File: config.mk
export PLATFORM = asap7
export DESIGN_NAME = naf_encoder
export DESIGN_NICKNAME = d
export VERILOG_FILES = /design/src/rtl/sm2_naf_pkg.sv /design/src/rtl/naf_digit.sv /design/src/rtl/naf_encoder.sv
export SDC_FILE = /design/constraint.sdc
export NUM_CORES = 2
export LEC_CHECK = 0
export BUFFER_PORTS_ARGS = -buffer_cell BUFx2_ASAP7_75t_R
export CAP_MARGIN = 20
export CORE_ASPECT_RATIO = 1.2
export CORE_MARGIN = 0.5
export CORE_UTILIZATION = 39
export CORNER = WC
export DETAILED_ROUTE_END_ITERATION = 16
export PLACE_DENSITY_LB_ADDON = 0.15
export SKIP_CTS_REPAIR_TIMING = 1
export SLEW_MARGIN = 5
export SYNTH_ARGS = -nofsm -noshare
export SYNTH_HDL_FRONTEND = slang
export SYNTH_SLANG_ARGS = --single-unit
File: constraint.sdc
# times in ps, capacitances in fF
create_clock -name clk -period 1830 [get_ports clk]
set_clock_uncertainty 5 [all_clocks]
set_input_delay 183 -clock clk [delete_from_list [all_inputs] [get_ports clk]]
set_output_delay 183 -clock clk [all_outputs]
set_load 0.5 [all_outputs]
File: src/rtl/sm2_naf_pkg.sv
// ---------------------------------------------------------------------------
// sm2_naf_pkg
// Shared constants for the NAF encoder and its consumer pointmul_naf:
//   NAF digit codes, default widths and the encoder state encoding.
// ---------------------------------------------------------------------------
package sm2_naf_pkg;

  localparam int NAF_KW = 256;   // scalar width
  localparam int NAF_HW = 1024;  // packed digit vector width (2 bits/digit)
  localparam int NAF_LW = 32;    // hlength width

  // Signed digit codes; 2'b10 is never produced.
  localparam logic [1:0] NAF_ZERO = 2'b00;
  localparam logic [1:0] NAF_POS  = 2'b01;
  localparam logic [1:0] NAF_NEG  = 2'b11;

  typedef enum logic {
    IDLE = 1'b0,
    RUN  = 1'b1
  } naf_state_t;

endpackage

File: src/rtl/naf_digit.sv
// ---------------------------------------------------------------------------
// naf_digit
// Combinational single-step NAF digit extraction.
// Ports:
//   i_kreg  [KW:0]  remaining scalar value
//   o_digit [1:0]   digit for the current position (NAF_ZERO/POS/NEG)
//   o_knext [KW:0]  remaining value after consuming this digit
// ---------------------------------------------------------------------------
module naf_digit
  import sm2_naf_pkg::*;
#(
  parameter int KW = NAF_KW
) (
  input  logic [KW:0] i_kreg,
  output logic [1:0]  o_digit,
  output logic [KW:0] o_knext
);

  always_comb begin
    o_digit = NAF_ZERO;
    o_knext = {1'b0, i_kreg[KW:1]};
    if (i_kreg[0]) begin
      if (i_kreg[1]) begin
        // Odd value: (k+1)>>1 equals (k>>1)+1, which avoids a KW+2 bit adder.
        o_digit = NAF_NEG;
        o_knext = {1'b0, i_kreg[KW:1]} + {{KW{1'b0}}, 1'b1};
      end else begin
        o_digit = NAF_POS;
      end
    end
  end

endmodule

File: src/rtl/naf_encoder.sv
// ---------------------------------------------------------------------------
// naf_encoder
// Converts a binary scalar k into non-adjacent form, one digit per clock.
// Ports:
//   clk      clock
//   rstn     synchronous reset, active-high (1 = reset)
//   k        scalar, sampled when start is accepted
//   start    single-cycle request pulse (ignored while busy)
//   h        packed NAF digits, digit i at h[2i+1:2i]
//   hlength  number of valid digits (0 for k = 0)
//   done     one-cycle pulse when h/hlength are valid
//   busy     high while encoding
// ---------------------------------------------------------------------------
module naf_encoder
  import sm2_naf_pkg::*;
#(
  parameter int KW = NAF_KW,
  parameter int HW = NAF_HW,
  parameter int LW = NAF_LW
) (
  input  logic          clk,
  input  logic          rstn,
  input  logic [KW-1:0] k,
  input  logic          start,
  output logic [HW-1:0] h,
  output logic [LW-1:0] hlength,
  output logic          done,
  output logic          busy
);

  // Digit counter must reach KW+1.
  localparam int CW = $clog2(KW + 2);
  localparam int IW = $clog2(HW);

  naf_state_t    r_state, w_state_next;
  logic [KW:0]   r_kreg, w_kreg_next;
  logic [CW-1:0] r_cnt, w_cnt_next;
  logic [HW-1:0] r_h, w_h_next;
  logic [LW-1:0] r_hlength, w_hlength_next;
  logic          r_done, w_done_next;
  logic          r_busy, w_busy_next;

  logic [1:0]    w_digit;
  logic [KW:0]   w_knext;
  logic [IW-1:0] w_pos;

  naf_digit #(.KW(KW)) u_digit (
    .i_kreg  (r_kreg),
    .o_digit (w_digit),
    .o_knext (w_knext)
  );

  // Bit offset of the digit slot being written this cycle.
  assign w_pos = IW'({r_cnt, 1'b0});

  always_comb begin
    w_state_next   = r_state;
    w_kreg_next    = r_kreg;
    w_cnt_next     = r_cnt;
    w_h_next       = r_h;
    w_hlength_next = r_hlength;
    w_done_next    = 1'b0;
    w_busy_next    = r_busy;
    case (r_state)
      IDLE: begin
        if (start) begin
          w_kreg_next  = {1'b0, k};
          w_h_next     = '0;
          w_cnt_next   = '0;
          w_busy_next  = 1'b1;
          w_state_next = RUN;
        end
      end
      RUN: begin
        if (r_kreg == '0) begin
          // The last emitted digit is always +1, so cnt is the NAF length.
          w_hlength_next = LW'(r_cnt);
          w_done_next    = 1'b1;
          w_busy_next    = 1'b0;
          w_state_next   = IDLE;
        end else begin
          w_h_next[w_pos +: 2] = w_digit;
          w_kreg_next          = w_knext;
          w_cnt_next           = r_cnt + CW'(1);
        end
      end
      default: w_state_next = IDLE;
    endcase
  end

  always_ff @(posedge clk) begin
    if (rstn) begin
      r_state   <= IDLE;
      r_kreg    <= '0;
      r_cnt     <= '0;
      r_h       <= '0;
      r_hlength <= '0;
      r_done    <= 1'b0;
      r_busy    <= 1'b0;
    end else begin
      r_state   <= w_state_next;
      r_kreg    <= w_kreg_next;
      r_cnt     <= w_cnt_next;
      r_h       <= w_h_next;
      r_hlength <= w_hlength_next;
      r_done    <= w_done_next;
      r_busy    <= w_busy_next;
    end
  end

  assign h       = r_h;
  assign hlength = r_hlength;
  assign done    = r_done;
  assign busy    = r_busy;

endmodule

==> flow_metrics.tcl <==
set metrics [dict create \
    netlist_top_cells_area "DFFHQNx1 36%, BUFx2 9.0%, AO32x1 6.4%, AO21x1 6.1%, INVx1 5.2%" \
    slew_viol_final 63 \
    hold_viol 0 \
    first_global_vias 77700 \
    p_leak_nw 14200 \
    drc_errors 0 \
    path_common_cell "AND4x1" \
    hold_ws_ps 67.6 \
    min_from "k[160]" \
    syn_area_per_cell_sq_um 0.119 \
    cp_max_fo 45 \
    cp_top_family "simple AND/OR/NAND/NOR gates" \
    p_sw_mw 0.416 \
    chipWidth_um 48.2 \
    grt_max_degree 104 \
    seqPwrFrac 0.452 \
    clock_sinks 1302 \
    syn_inst 8773 \
    min_to "r_kreg[160]" \
    critPathRequiredTime_ps 1941 \
    dp_hpwl_um 39100 \
    synth_top_cell_by_area "DFFHQNx1" \
    layout_common_cells "1383 x BUFx2, 1294 x DFFHQNx1, 1232 x INVx1, 720 x AO21x1, 575 x AO32x1" \
    relSlewSlack -0.119 \
    synth_warnings 1 \
    yosysUniqueCellTypes 45 \
    clkLatencyLatePin_ps 148 \
    path_cells "AND4x1 -> AND5x1 -> AND4x1 -> AND4x1 -> AO31x2 -> BUFx3 -> NAND2x2 -> BUFx2 -> BUFx5 -> NAND2x1 -> AO33x2" \
    rsz0062_at_grt "no" \
    placed_cell_area_sq_mm 0.00107 \
    vias 96400 \
    layout_commonest_cell "BUFx2" \
    sw_frac_of_total 0.263 \
    final_util 0.418 \
    r2r_start "r_kreg[38]" \
    grt_use_total 0.207 \
    hold_path.class "input pin to register" \
    grt_use_m2 0.392 \
    crit_type "register to register" \
    final.setup.tns_ps 0 \
    period_needed_ps 1241 \
    ff2ff_setup_slack_ps 589 \
    die_area_sq_mm 0.00278 \
    drt-initial-drc-count 2593 \
    crit_buf_inv 3 \
    p_per_area_mw_per_mm2 1420 \
    use_m3 0.416 \
    violations "slew limit" \
    clock.fmax_mhz 806 \
    std_cell_rows 209 \
    power.share.clock 0.418 \
    finalNetCount 9242 \
    vdd_drop_max_v 0.000898 \
    hold_path_depth 3 \
    ctsRootBufferMaster "BUFx16f" \
    diodes 0 \
    htree_levels 3 \
    grt_overflow 0 \
    worst_pin_slew_ps 358 \
    path_clk_slew_ps 22 \
    drt-pass1-iter-count 5 \
    syn_to_final_growth_pct 6.65 \
    wl_per_cell_um 5.31 \
    p_int_mw 1.15 \
    cts.path.max_buffers 3 \
    numCtsBuffers 78 \
    stdcell_area_sq_mm 0.00111 \
    drive_gt1_frac 0.276 \
    synth_top_cell_area_share 0.364 \
    busiest_layer "M3" \
    cts_tree "built" \
    core_sq_mm 0.00266 \
    critical_path_arrival_ps 1352 \
    grt_pass1_wl_um 64900 \
    routabilityCongestion 0.689 \
    synthesis.area_sq_mm 0.00104 \
    cap_violations 0 \
    viasPerCell 10.1 \
    cp-end-kind "register" \
    start_util 0.392 \
    max_stage_delay_ps 139 \
    outcome "finished, violations left" \
    r2r.worst_path.cells 11 \
    cp-start-kind "register" \
    m4_usage 0.0959 \
    drt_wl_total_um 50800 \
    die_h_um 57.6 \
    ant_nets 0 \
    yosysSeqAreaShare 0.364 \
    finalCritPeriodShare 0.678 \
    cpMaxStageDelayCell "DFFHQNx1" \
    numPortBuffers 1293 \
    ys_ff_latch 1302 \
    pwr-share-comb 0.131 \
    reg2reg_to "h[205]" \
    ios 1317 \
    setup_violations 0 \
]
==> synthesized netlist by cell type (all sizes together) <==
cell,instances
BUF,1321
DFFHQN,1302
INV,1237
AO21,726
AO32,575
NAND2,500
OR3,376
AND3,346
OR4,346
OA211,245
NOR2,235
AND2,232
OAI22,191
OR2,181
AND4,147
OR5,106
OA21,104
OAI21,89
AO22,86
AOI211,86
AOI21,86
XNOR2,63
AND5,51
NOR3,29
AO221,27
AO33,26
XOR2,16
AOI221,13
NAND3,10
AO222,7
AO31,4
OA33,4
AOI22,2
OA31,2
AO211,1
TIELO,1
==> worst min-delay path: cells and delay by family <==
kind	cells	cell delay, ps
AO/OA/AOI/OAI	2	28
buffers and inverters	1	25
==> how the worst max path moves through the flow <==
stage | end | cells past startpoint | startpoint
after global routing | h[205] | 11 | r_kreg[38]
final | h[205] | 11 | r_kreg[38]
after floorplan | r_kreg[129] | 12 | r_kreg[65]
after global placement | h[205] | 11 | r_kreg[38]
after detailed placement | h[205] | 11 | r_kreg[38]
after CTS | h[205] | 11 | r_kreg[38]
==> layer usage <==
layer	vias up	share of wire	routed length, um
M1	30700	-	-
M2	53500	0.29	14800
M3	10300	0.47	23900
M4	1876	0.15	7600
M5	64	0.086	4360
M6	28	0.0012	60
M7	-	0.0037	188
==> power groups by stage <==
stage	Sequential [mW]	Combinational [mW]	Clock, mW
after floorplan	0.719	0.178	0
after global placement	0.734	0.199	0
after detailed placement	0.734	0.200	0
after CTS	0.712	0.200	0.653
after global routing	0.713	0.208	0.674
final	0.713	0.206	0.660
==> sequential cells by signal, indices dropped and copies added, names as in the netlist <==
register / flops
busy: 1
r_state: 1
r_kreg: 257
done: 1
r_cnt: 9
h: 1024
hlength: 9
==> cell families after synthesis <==
| group | Yosys count | share of synthesized area |
|---|---|---|
| DFF | 1302 | 0.364 |
| and+or+nand+nor | 2559 | 0.229 |
| buffers and inverters | 2558 | 0.146 |
| other | 1 | 0.0000420 |
| AOI/OAI and AO/OA | 2274 | 0.248 |
| xor gates and xnor gates | 79 | 0.0122 |
==> metrics by stage <==
step	setup WS, ps	power, mW	cells
6_report	589	1.58	9566
5_1_grt	573	1.60	9566
4_1_cts	610	1.57	9566
3_5_place_dp	630	0.934	9426
3_3_place_gp	641	0.933	9426
2_1_floorplan	1125	0.897	8795
==> cell type report <==
type / count / area [sq um]
Fill cell: 13900 / 1550
Inverter: 1237 / 54.2
Multi-Input combinational cell: 4912 / 510
Sequential cell: 1302 / 380
Tie cell: 23 / 1.01
Tap cell: 523 / 15.3
Clock buffer: 115 / 40.2
Clock inverter: 25 / 4.17
Timing Repair Buffer: 1429 / 106
Note: power is estimated with default switching activity, not from simulation.
